[src/rtl/seletor_codigo_pkg.sv]
// Shared constants and types for the code selector and the display blocks.
// Holds the debounce length, code width and debounce state encodings.
package seletor_codigo_pkg;

    localparam int DEB_CYCLES = 4;
    localparam int CODE_W     = 5;

    typedef logic [CODE_W-1:0] code_t;

    typedef enum logic [1:0] {
        IDLE         = 2'b00,
        WAIT_PRESS   = 2'b01,
        PRESSED      = 2'b10,
        WAIT_RELEASE = 2'b11
    } deb_state_t;

    typedef struct packed {
        logic load;
        logic up;
        logic down;
    } press_t;

    // Load wins; up and down together cancel out.
    function automatic code_t next_code(
        input code_t  cur,
        input press_t p,
        input code_t  sw
    );
        code_t res;
        res = cur;
        if (p.load) begin
            res = sw;
        end else if (p.up && !p.down) begin
            res = cur + code_t'(1);
        end else if (p.down && !p.up) begin
            res = cur - code_t'(1);
        end
        return res;
    endfunction

endpackage

[src/rtl/seletor_codigo_debouncer.sv]
// Two-flop synchronizer followed by a four-state debounce FSM.
// Emits a single registered press pulse per accepted press.
module debouncer
    import seletor_codigo_pkg::*;
#(
    parameter int DEB_CYCLES = seletor_codigo_pkg::DEB_CYCLES
) (
    input  logic clk,
    input  logic rst,
    input  logic btn,
    output logic press
);

    localparam bit ONE_SHOT = (DEB_CYCLES <= 1);
    localparam int CW       = (DEB_CYCLES > 2) ? $clog2(DEB_CYCLES) : 1;
    localparam int LAST     = (DEB_CYCLES > 2) ? DEB_CYCLES - 2 : 0;

    logic          s1;
    logic          s2;
    deb_state_t    state;
    deb_state_t    state_n;
    logic [CW-1:0] cnt;
    logic [CW-1:0] cnt_n;
    logic          press_n;
    logic          hit;

    always_ff @(posedge clk or posedge rst) begin
        if (rst) begin
            s1 <= 1'b0;
            s2 <= 1'b0;
        end else begin
            s1 <= btn;
            s2 <= s1;
        end
    end

    always_ff @(posedge clk or posedge rst) begin
        if (rst) begin
            state <= IDLE;
            cnt   <= '0;
            press <= 1'b0;
        end else begin
            state <= state_n;
            cnt   <= cnt_n;
            press <= press_n;
        end
    end

    // The sample that leaves IDLE/PRESSED is the first of the run.
    assign hit = ONE_SHOT || (cnt == CW'(LAST));

    always_comb begin
        state_n = state;
        cnt_n   = cnt;
        unique case (state)
            IDLE: begin
                if (s2) begin
                    cnt_n   = '0;
                    state_n = ONE_SHOT ? PRESSED : WAIT_PRESS;
                end
            end
            WAIT_PRESS: begin
                if (!s2) begin
                    state_n = IDLE;
                end else if (hit) begin
                    state_n = PRESSED;
                end else begin
                    cnt_n = cnt + CW'(1);
                end
            end
            PRESSED: begin
                if (!s2) begin
                    cnt_n   = '0;
                    state_n = ONE_SHOT ? IDLE : WAIT_RELEASE;
                end
            end
            WAIT_RELEASE: begin
                if (s2) begin
                    state_n = PRESSED;
                end else if (hit) begin
                    state_n = IDLE;
                end else begin
                    cnt_n = cnt + CW'(1);
                end
            end
            default: begin
                state_n = IDLE;
                cnt_n   = '0;
            end
        endcase
    end

    always_comb begin
        press_n = 1'b0;
        unique case (1'b1)
            (state == WAIT_PRESS): press_n = s2 && hit;
            (state == IDLE):       press_n = s2 && ONE_SHOT;
            default:               press_n = 1'b0;
        endcase
    end

endmodule

[src/rtl/seletor_codigo.sv]
// Five-bit code selector driven by debounced up/down/load buttons.
// Code and change pulse are registered straight onto the outputs.
module seletor_codigo
    import seletor_codigo_pkg::*;
#(
    parameter int          DEB_CYCLES = seletor_codigo_pkg::DEB_CYCLES,
    parameter logic [4:0]  RESET_CODE = 5'd0
) (
    input  logic       clk,
    input  logic       rst,
    input  logic       btn_up,
    input  logic       btn_down,
    input  logic       btn_load,
    input  logic [4:0] sw,
    output logic       i1,
    output logic       i2,
    output logic       i3,
    output logic       i4,
    output logic       i5,
    output logic       changed
);

    press_t p;
    code_t  code;
    code_t  code_n;

    debouncer #(.DEB_CYCLES(DEB_CYCLES)) u_deb_up (
        .clk   (clk),
        .rst   (rst),
        .btn   (btn_up),
        .press (p.up)
    );

    debouncer #(.DEB_CYCLES(DEB_CYCLES)) u_deb_down (
        .clk   (clk),
        .rst   (rst),
        .btn   (btn_down),
        .press (p.down)
    );

    debouncer #(.DEB_CYCLES(DEB_CYCLES)) u_deb_load (
        .clk   (clk),
        .rst   (rst),
        .btn   (btn_load),
        .press (p.load)
    );

    always_comb begin
        code_n = next_code(code, p, sw);
    end

    always_ff @(posedge clk or posedge rst) begin
        if (rst) begin
            code    <= RESET_CODE;
            changed <= 1'b0;
        end else begin
            code    <= code_n;
            changed <= (code_n != code);
        end
    end

    assign {i1, i2, i3, i4, i5} = code;

endmodule

[config.mk]
export PLATFORM = asap7
export DESIGN_NAME = seletor_codigo
export DESIGN_NICKNAME = d
export VERILOG_FILES = /design/src/rtl/seletor_codigo_pkg.sv /design/src/rtl/seletor_codigo_debouncer.sv /design/src/rtl/seletor_codigo.sv
export SDC_FILE = /design/constraint.sdc
export NUM_CORES = 1
export LEC_CHECK = 0
export BUFFER_PORTS_ARGS = -buffer_cell BUFx2_ASAP7_75t_R
export CAP_MARGIN = 20
export CORE_MARGIN = 0.75
export CORE_UTILIZATION = 40
export CORNER = WC
export CTS_CLUSTER_DIAMETER = 5
export DETAILED_ROUTE_END_ITERATION = 7
export GPL_TIMING_DRIVEN = 1
export HOLD_SLACK_MARGIN = 15.0
export SYNTH_ARGS = -nofsm -noshare
export SYNTH_HDL_FRONTEND = slang
export SYNTH_SLANG_ARGS = --single-unit
[constraint.sdc]
# times in ps, capacitances in fF
create_clock -name clk -period 400 [get_ports clk]
set_input_delay 40 -clock clk [delete_from_list [all_inputs] [get_ports clk]]
set_output_delay 40 -clock clk [all_outputs]
set_load 10 [all_outputs]
==> results of run 1 <==
-- power groups by stage --
stage	clock (uW)	sequential (uW)	combinational, uW
floorplan	0	103	126
global placement	0	109	127
detailed placement	0	111	130
CTS	26.5	109	132
global route	28.3	111	138
finish	25.8	109	132
-- timing repair --
action	in CTS	in global routing
endpoints found under the hold margin	15	0
hold buffers	12	0
endpoints found under the setup margin	0	0
-- cell type report --
type / count / share of cell area (%)
Clock buffer: 4 / 1.15
Tie cell: 27 / 4.64
Timing Repair Buffer: 32 / 9.23
Tap cell: 52 / 5.96
Inverter: 25 / 4.42
Multi-Input combinational cell: 77 / 34.3
Sequential cell: 27 / 40.3
-- worst register-to-register path, stage delays in order, from the launching register on --
cell	delay (ps)
DFFASRHQNx1	143
AND3x1	58
AND4x2	59
OA21x2	35
OA31x2	37
-- flip-flops by register name, summed over array words and instances, names as in the netlist --
name	cells
u_deb_load.press	1
changed	1
u_deb_down.cnt	2
u_deb_down.press	1
u_deb_up.s1	1
u_deb_up.state	2
u_deb_load.s2	1
u_deb_up.s2	1
u_deb_down.s1	1
u_deb_up.cnt	2
u_deb_down.state	2
u_deb_load.state	2
code	5
u_deb_load.cnt	2
u_deb_load.s1	1
u_deb_up.press	1
u_deb_down.s2	1
-- synthesized netlist by cell type --
cell type / n / area (um^2)
AND4x1: 6 / 0.612
INVx2: 2 / 0.117
INVx1: 23 / 1.01
NAND2x1: 6 / 0.525
BUFx6f: 3 / 0.437
AOI21x1: 2 / 0.233
XNOR2x2: 8 / 1.28
AND4x2: 1 / 0.117
OAI22x1: 1 / 0.146
AND3x1: 11 / 0.962
OA21x2: 6 / 0.612
OR2x2: 5 / 0.437
NOR3x1: 4 / 0.642
AND2x2: 5 / 0.437
OR4x1: 1 / 0.102
OR3x1: 3 / 0.262
AO21x1: 10 / 0.875
DFFASRHQNx1: 27 / 10.2
OA31x2: 4 / 0.875
XOR2x2: 3 / 0.481
AO22x1: 1 / 0.131
TIEHIx1: 1 / 0.0437
-- routing by layer --
metal,vias up,global-route usage [%],part of all wire [%]
M1,524,-,-
M2,758,11.7,38
M3,30,12.2,56
M4,5,1.41,4.9
M5,0,1.36,0.66
M6,0,0,0
M7,-,0,0
-- kinds of logic after synthesis --
family                 Yosys count  share of synthesized area [%]
buffers and inverters           28                           7.58
other                            1                          0.213
XOR/XNOR                        11                           8.58
flip-flops                      27                           49.8
AND/OR/NAND/NOR                 42                           19.9
AO/OA/AOI/OAI                   24                           14.0
-- worst max-delay path by stage --
| stage | from | endpoint | slack (ps) | cells after the start |
|---|---|---|---|---|
| after floorplan | code[3] | code[4] | 4 | 4 |
| after global placement | code[1] | code[4] | 61 | 4 |
| after detailed placement | code[1] | code[4] | 55 | 4 |
| after CTS | code[2] | i3 | 34 | 3 |
| after global routing | code[2] | i3 | 21 | 3 |
| final | code[2] | i3 | 37 | 3 |
-- per-stage QoR --
step / worst slack, ps / power [uW] / std cells / utilization [%] / hold slack (ps)
after global routing: 21.3 / 278 / 244 / 50.8 / 16.9
after CTS: 33.9 / 267 / 244 / 50.8 / 20.4
after detailed placement: 55.0 / 241 / 228 / 48.5 / 47.0
final: 36.7 / 266 / 244 / 50.8 / 22.8
after global placement: 61.3 / 237 / 228 / 48.5 / 47.2
after floorplan: 3.70 / 229 / 159 / - / 21.1
==> impl_results.md, run 1 <==
* Crit path launch type: flip-flop
* Worst skew pair latency at 75 ps
* Share of cells above drive strength 1 at 36.5%
* Max-slew headroom at 53.0%
* Reg area at 10.2 um^2
* Hold wc startpoint: sw[4]
* CP Data Arrival Time at 323 ps
* Worst slew pin tran at 150 ps
* H-tree depth at 1
* GPL Wtd Cong at 0.529
* Clock transition at path regs at 68 ps
* Status: complete, no violations
* CTS buffer count at 3
* Design area at 25.4 um^2
* Worst Skew at 7.86 ps
* Via count at 1317
* Slew Viols, Final at 0
* Crit-path max cell delay at 123 ps
* Area taken by multi-input logic gates at 8.73 um^2
* Total track usage at 5.55%
* Root Buffer: BUFx2
* Post-Synthesis Cells at 133
* Total clock sinks at 27
* RSZ-0062 raised after global routing: no
* Core box area at 50.0 um^2
* Die Y at 8.67 um
* Post-CTS sizing at 0
* Total internal power at 155 uW
* Switch Pwr at 111 uW
* Maximum vdd drop at 0.00219 V
* Filler Cell Count at 270
* Tcrit/Tclk final at 90.8%
* Residual overflow from global routing at 0
* Critical Path Most Common Cell: BUFx2
* DRT iter0 DRCs at 15
* M4 routed WL at 15 um
* Leakage at 0.220 uW
* Min-Delay Path Class: input port to flip-flop
* Crit. End Element: output port
* Critical Path RT at 360 ps
* Hold EP: code[4]
* Buffers added on ports at 15
* Critical register-to-register path startpoint: code[1]
* DRC viols at 0
* Fin crit period at 363 ps
* Via density at 5.40
* Routed WL at 304 um
* R2r endpoint: code[4]
* Initial core utilization at 41.1%
* Post CTS Setup Buffer Count at 0
* Final ANT Viol Nets at 0
* Most common library cell in the layout ignoring fill and taps: BUFx2
* Deepest clock path buffer count at 2
* Die area at 75.2 um^2
* Worst reg2reg path depth at 4
* # IOs at 16
* Die X at 8.67 um
* Vias in the first global route at 1317
* Nets@finish at 203
* Final hold viol count at 0
* Setup-failing EPs final at 0
* Largest net degree at the start of global routing at 17
* Most frequent cells in the layout: BUFx2, DFFASRHQNx1, TIEHIx1
* Setup TNS at 0 ps
* Reg-to-reg slack, setup at 45 ps
* Clock power frac at 9.7%
* Worst path bufs/invs at 3
* Critical path peak fanout at 4
* Top Family by Delay on Critical Path: buffers and inverters
* Gate power share at 49.4%
* Sequential area share after synthesis at 49.8%
* Number of synthesized register bits at 27
* N_diodes at 0
* M2 WL at 116 um
* Cell variety after synth at 22
* Max cap viols at 0
* CTS tree: built
* Sw Ratio at 41.8%
* Syn_area_per_cell at 0.155 um^2
* Area Growth Syn to Fin at 23.6%
* First-pass GRT wire length at 552 um
* Yosys warns at 1
* Setup Crit Path Kind: flip-flop to output port
* Power per cell area at 10500 nW/um^2
* M3 WL at 170 um
* Slowest stage cell, crit path: DFFASRHQNx1
* FMAX at 2750 MHz
* Dpl hpwl at 240 um
* Floorplan row count at 26
* Pre-Repair DR Iteration Count at 2
* Placed instance area at 24.3 um^2
* Hold path cells at 3
* Reg power frac at 40.9%
* Crit-path cells: BUFx2 -> INVx1 -> BUFx2
* Synthesized area at 20.6 um^2
* WL per Instance at 1.25 um
No activity file was read; power rests on OpenSTA's default activity.
==> run 2, diff against run 1 <==
--- a/config.mk
+++ b/config.mk
@@ -16,4 +16,6 @@
 export HOLD_SLACK_MARGIN = 15.0
 export SYNTH_ARGS = -nofsm -noshare
 export SYNTH_HDL_FRONTEND = slang
+export SYNTH_HIERARCHICAL = 1
+export SYNTH_MINIMUM_KEEP_SIZE = 0
 export SYNTH_SLANG_ARGS = --single-unit
==> impl_results.md, run 2 <==
* Floorplan row count at 27 (+3.8%)
* Syn_area_per_cell at 0.151 um^2 (-2.2%)
* Hold wc startpoint: sw[4]
* Adder-Cell Fraction of Synth Area at 0% (unchanged)
* Die Y at 8.88 um (+2.4%)
* Complex-gate fraction of the synthesized area at 10.1% (-3.9 points)
* Critical Path RT at 360 ps (about the same)
* Status: complete, no violations
* XOR/XNOR Fraction of Synth Area at 7.56% (-1.0 points)
* Largest net degree at the start of global routing at 15 (-2)
* Vias in the first global route at 1401 (+6.4%)
* CP Data Arrival Time at 327 ps (+4 ps)
* Worst path bufs/invs at 3 (unchanged)
* Residual overflow from global routing at 0 (unchanged)
* Number of synthesized register bits at 27 (unchanged)
* Share of cells above drive strength 1 at 36.7% (+0.28 points)
* Tcrit/Tclk final at 91.9% (+1.0 points)
* Buffers added on ports at 15 (unchanged)
* R2r endpoint: code[3]
* Setup TNS at 0 ps (unchanged)
* Critical register-to-register path startpoint: code[1]
* Most common library cell in the layout ignoring fill and taps: BUFx2
* Via count at 1364 (+3.6%)
* Pre-Repair DR Iteration Count at 2 (unchanged)
* Slowest stage cell, crit path: DFFASRHQNx1
* # IOs at 16 (unchanged)
* Worst skew pair latency at 76 ps (about the same)
* Post-synthesis simple-gate area fraction at 25.0% (+5.1 points)
* N_diodes at 0 (unchanged)
* Min Hold Slack at 22.4 ps (-0.372 ps)
* Max cap viols at 0 (unchanged)
* Die area at 78.8 um^2 (+4.9%)
* Min-Delay Path Class: input port to flip-flop
* Critical path peak fanout at 4 (unchanged)
* Worst slew pin tran at 128 ps (-22.3 ps)
* Largest family of logic cells by synthesized area: simple AND/OR/NAND/NOR gates
* Power per cell area at 10200 nW/um^2 (-2.8%)
* Via density at 5.46 (+1.1%)
* Most frequent cells in the layout: BUFx2, INVx1, DFFASRHQNx1, TIEHIx1, AND4x1
* Setup-failing EPs final at 0 (unchanged)
* CTS buffer count at 3 (unchanged)
* Crit-path cells: BUFx2 -> INVx1 -> BUFx2
* Setup Crit Path Kind: flip-flop to output port
* Max FFs per register at 5 (unchanged)
* Top Family by Delay on Critical Path: buffers and inverters
* Cell variety after synth at 28 (+27%)
* Reg-to-reg slack, setup at 57 ps (+12 ps)
* Synth top area share at 47.0% (-2.8 points)
* Dpl ws at 61.3 ps (+6.34 ps)
* Clock transition at path regs at 68 ps (about the same)
* RSZ-0062 raised after global routing: no
* Hold EP: changed
* Yosys warns at 35 (+34)
* GPL Wtd Cong at 0.504 (-4.9%)
* Worst Skew at 8.50 ps (+0.649 ps)
* Most common cell in the netlist: INVx1
* Core box area at 53.5 um^2 (+7.0%)
* Synthesized area at 21.8 um^2 (+5.9%)
* WL per Instance at 1.29 um (+3.4%)
* Most used DFF post-synth: DFFASRHQNx1
* H-tree depth at 1 (unchanged)
* Initial core utilization at 40.7% (-0.42 points)
* Post-CTS sizing at 0 (unchanged)
* Critical Path Most Common Cell: BUFx2
* Area Growth Syn to Fin at 20.5%
* Area leader, netlist: DFFASRHQNx1
* Asr flop ratio synth at 100% (unchanged)
* Nets@finish at 207 (+2.0%)
* Final setup margin at 32.6 ps (-4.13 ps)
* Post-Synthesis Cells at 144 (+8.3%)
* DRT iter0 DRCs at 15 (unchanged)
* Total track usage at 5.64% (+0.097 points)
* Crit path launch type: flip-flop
* Die X at 8.88 um (+2.4%)
* Deepest clock path buffer count at 2 (unchanged)
* Fin crit period at 367 ps (+4.13 ps)
* DRC viols at 0 (unchanged)
* Reg with most FFs: code
* Max-slew headroom at 60.0% (+7.0 points)
* Routed WL at 322 um (+5.9%)
* Leakage at 0.227 uW (+3.5%)
* FMAX at 2720 MHz (-1.1%)
* Crit-path max cell delay at 126 ps (+3 ps)
* CTS tree: built
* Total power at 267 uW (+0.34%)
* Worst reg2reg path depth at 4 (unchanged)
* Maximum vdd drop at 0.00202 V (-8.0%)
* Crit. End Element: output port
* Slew Viols, Final at 0 (unchanged)
* WP depth at 3 (unchanged)
* Total clock sinks at 27 (unchanged)
* Synth cell count leaders: INVx1, DFFASRHQNx1, AND4x1, AND3x1, XOR2x2
* Hold path cells at 4 (+1)
* Sequential area share after synthesis at 47.0% (-2.8 points)
* Final hold viol count at 0 (unchanged)
* Root Buffer: BUFx2
* First-pass GRT wire length at 566 um (+2.5%)
* Dpl hpwl at 254 um (+6.0%)
* Final ANT Viol Nets at 0 (unchanged)
* Largest cells by area after synthesis: DFFASRHQNx1, INVx1, AND4x1
## run 2: how the worst max path moves through the flow
stage	startpoint	to	slack [ps]
after floorplan	code[0]	code[2]	32
final	code[3]	i2	33
after global placement	code[2]	code[4]	66
after detailed placement	code[2]	code[4]	61
after CTS	code[3]	i2	29
after global routing	code[3]	i2	20
## run 2: final cells by class
class,count,area [um^2]
clock buffers,4,0.292
inverters,34,1.56
fillers,279,27.3
multi-input cells,75,9.30
well taps,54,1.57
flip-flops and latches,27,10.2
tie cells,27,1.18
repair buffers,29,2.11
## run 2: metal layers
metal	global-route usage, %	wire [um]	up-vias
M1	-	-	535
M2	11.3	121	769
M3	12.5	173	49
M4	1.69	18	11
M5	1.83	9	0
M6	0	0	0
M7	0	0	-
## run 2: report_power, final
group	internal (uW)	switching [uW]
clock network	7.97	17.7
registers	84.0	25.8
logic	60.2	71.4
total	152	115
## run 2: timing repair
action                    CTS  global route
hold buffers               12             0
hold endpoints to repair   31             0
setup buffers               0             0
## run 2: logic make-up after synthesis
kind of cell / Yosys count
AO/OA/AOI/OAI: 17
XOR/XNOR: 10
buffers and inverters: 38
flip-flops: 27
other: 4
AND/OR/NAND/NOR: 48
## run 2: metrics by stage
| step | utilization (%) | instance area (um^2) | instances |
|---|---|---|---|
| 3_3_place_gp | 46.9 | 25.1 | 234 |
| 6_report | 49.0 | 26.3 | 250 |
| 2_1_floorplan | - | 22.8 | 167 |
| 4_1_cts | 49.0 | 26.3 | 250 |
| 5_1_grt | 49.0 | 26.3 | 250 |
| 3_5_place_dp | 46.9 | 25.1 | 234 |
## run 2: worst min-delay path, stage by stage
cell and delay, ps:
BUFx2 22, XOR2x2 32, AO21x1 26, NAND2x1 11
==> run 3, diff against run 2 <==
--- a/config.mk
+++ b/config.mk
@@ -10,6 +10,7 @@
 export CORE_MARGIN = 0.75
 export CORE_UTILIZATION = 40
 export CORNER = WC
+export CTS_BUF_LIST = BUFx16f_ASAP7_75t_R
 export CTS_CLUSTER_DIAMETER = 5
 export DETAILED_ROUTE_END_ITERATION = 7
 export GPL_TIMING_DRIVEN = 1
==> impl_results.md, run 3 (synthesis gave the netlist of run 2 again) <==
* Post CTS Setup Buffer Count at 0 (unchanged)
* Critical Path RT at 421 ps (+61 ps)
* Tcrit/Tclk final at 84.8% (-7.0 points)
* Largest net degree at the start of global routing at 15 (unchanged)
* Critical register-to-register path startpoint: code[2]
* CTS buffer count at 3 (unchanged)
* Reg-to-reg slack, setup at 61 ps (+4 ps)
* Deepest clock path buffer count at 2 (unchanged)
* RSZ-0062 raised after global routing: no
* Slew Viols, Final at 0 (unchanged)
* Fin crit period at 339 ps (-28.1 ps)
* Via density at 5.51 (+1.0%)
* Power per cell area at 11500 nW/um^2 (+13%)
* Routed WL at 317 um (-1.6%)
* Residual overflow from global routing at 0 (unchanged)
* Min-Delay Path Class: input port to async pin
* Initial core utilization at 40.7% (unchanged)
* Core box area at 53.5 um^2 (unchanged)
* Most frequent cells in the layout: INVx1, DFFASRHQNx1, TIEHIx1
* Pre-Repair DR Iteration Count at 2 (unchanged)
* WL per Instance at 1.32 um (+2.1%)
* Most common library cell in the layout ignoring fill and taps: INVx1
* Slowest stage cell, crit path: DFFASRHQNx1
* Crit-path max cell delay at 129 ps (+4 ps)
* Die Y at 8.88 um (unchanged)
* Setup-failing EPs final at 0 (unchanged)
* N_diodes at 0 (unchanged)
* # IOs at 16 (unchanged)
* Worst Setup SP: code[2]
* Max-slew headroom at 59.1% (-0.82 points)
* Floorplan row count at 27 (unchanged)
* FMAX at 2950 MHz (+8.3%)
* First-pass GRT wire length at 556 um (-1.8%)
* Setup TNS at 0 ps (unchanged)
* CTS Hold Bufs at 3 (-9)
* Clock transition at path regs at 17 ps (-51 ps)
* H-tree depth at 1 (unchanged)
* Critical path peak fanout at 7 (+3)
* Die X at 8.88 um (unchanged)
* Share of cells above drive strength 1 at 33.2% (-3.6 points)
* Nets@finish at 198 (-4.3%)
* DRC viols at 0 (unchanged)
* Worst reg2reg path depth at 4 (unchanged)
* Max cap viols at 0 (unchanged)
* Worst Skew at 2.74 ps (-5.76 ps)
* Crit-path cells: AND2x4 -> AND5x2 -> OA21x2 -> OA31x2
* Min Hold Slack at 15.3 ps (-7.10 ps)
* Crit path launch type: flip-flop
* Status: complete, no violations
* Total power at 304 uW (+14%)
* Die area at 78.8 um^2 (unchanged)
* Worst skew pair latency at 52 ps (-23 ps)
* Vias in the first global route at 1359 (-3.0%)
* R2r endpoint: code[4]
* Total track usage at 5.63% (-0.019 points)
* Buffers added on ports at 15 (unchanged)
* GPL Wtd Cong at 0.504 (unchanged)
* Reg with most FFs: code
* Setup Crit Path Kind: flip-flop to flip-flop
* Total clock sinks at 27 (unchanged)
* CTS tree: built
* Maximum vdd drop at 0.00297 V (+47%)
* Filler Cell Count at 274 (-1.8%)
* Final hold viol count at 0 (unchanged)
* Max FFs per register at 5 (unchanged)
* CP Data Arrival Time at 361 ps (+33 ps)
* Dpl hpwl at 254 um (unchanged)
* Area Growth Syn to Fin at 20.8%
* Worst slew pin tran at 131 ps (+2.64 ps)
* Crit. End Element: flip-flop
* Post-CTS sizing at 0 (unchanged)
* Leakage at 0.237 uW (+4.1%)
* Via count at 1328 (-2.6%)
* Root Buffer: BUFx16f
* DRT iter0 DRCs at 16 (+1)
* Final ANT Viol Nets at 0 (unchanged)
==> run 3: cell types whose count changed in the layout (fill, tap and decap cells not counted), sizes merged <==
cell  delta
BUF     -10
INV      +1
==> run 3: area by class of cell <==
cell class | instances | area (um^2) | area share [%]
Clock buffer | 3 | 0.962 | 3.66
Clock inverter | 1 | 0.0437 | 0.166
Inverter | 34 | 1.56 | 5.93
Multi-Input combinational cell | 75 | 9.30 | 35.3
Sequential cell | 27 | 10.2 | 38.9
Tap cell | 54 | 1.57 | 5.98
Tie cell | 27 | 1.18 | 4.49
Timing Repair Buffer | 20 | 1.46 | 5.54
==> run 3: routing by layer <==
layer / vias to the layer above / wire (um) / track usage (%)
M7: - / 0 / 0
M6: 0 / 0 / 0
M5: 0 / 10 / 2.11
M4: 11 / 17 / 1.80
M3: 53 / 169 / 12.3
M2: 747 / 119 / 11.1
M1: 517 / - / -
==> run 3: per-stage QoR <==
step | std cells | setup slack (ps) | utilization (%) | cell area, um^2
after CTS | 241 | 61.3 | 49.2 | 26.3
final | 241 | 60.7 | 49.2 | 26.3
after detailed placement | 234 | 61.3 | 46.9 | 25.1
after global routing | 241 | 50.5 | 49.2 | 26.3
after global placement | 234 | 66.2 | 46.9 | 25.1
after floorplan | 167 | 31.6 | - | 22.8
==> run 3: report_power, final <==
group	leakage [uW]	switching, uW	total, uW	internal (uW)
registers	0.0621	25.9	111	84.9
logic	0.153	71.1	131	59.4
clock network	0.0216	21.1	62.1	41.0
total	0.237	118	304	185
==> run 3: how the worst max path moves through the flow <==
stage	end	slack (ps)	cells after the start
after CTS	code[4]	61	4
after global routing	code[3]	51	5
after floorplan	code[2]	32	4
after detailed placement	code[4]	61	4
after global placement	code[4]	66	4
final	code[4]	61	4
==> run 3: critical path: cells and delay by family (launching register included) <==
family	cells	cell delay (ps)
AO/OA/AOI/OAI	2	73
flip-flops	1	129
AND/OR/NAND/NOR	2	106
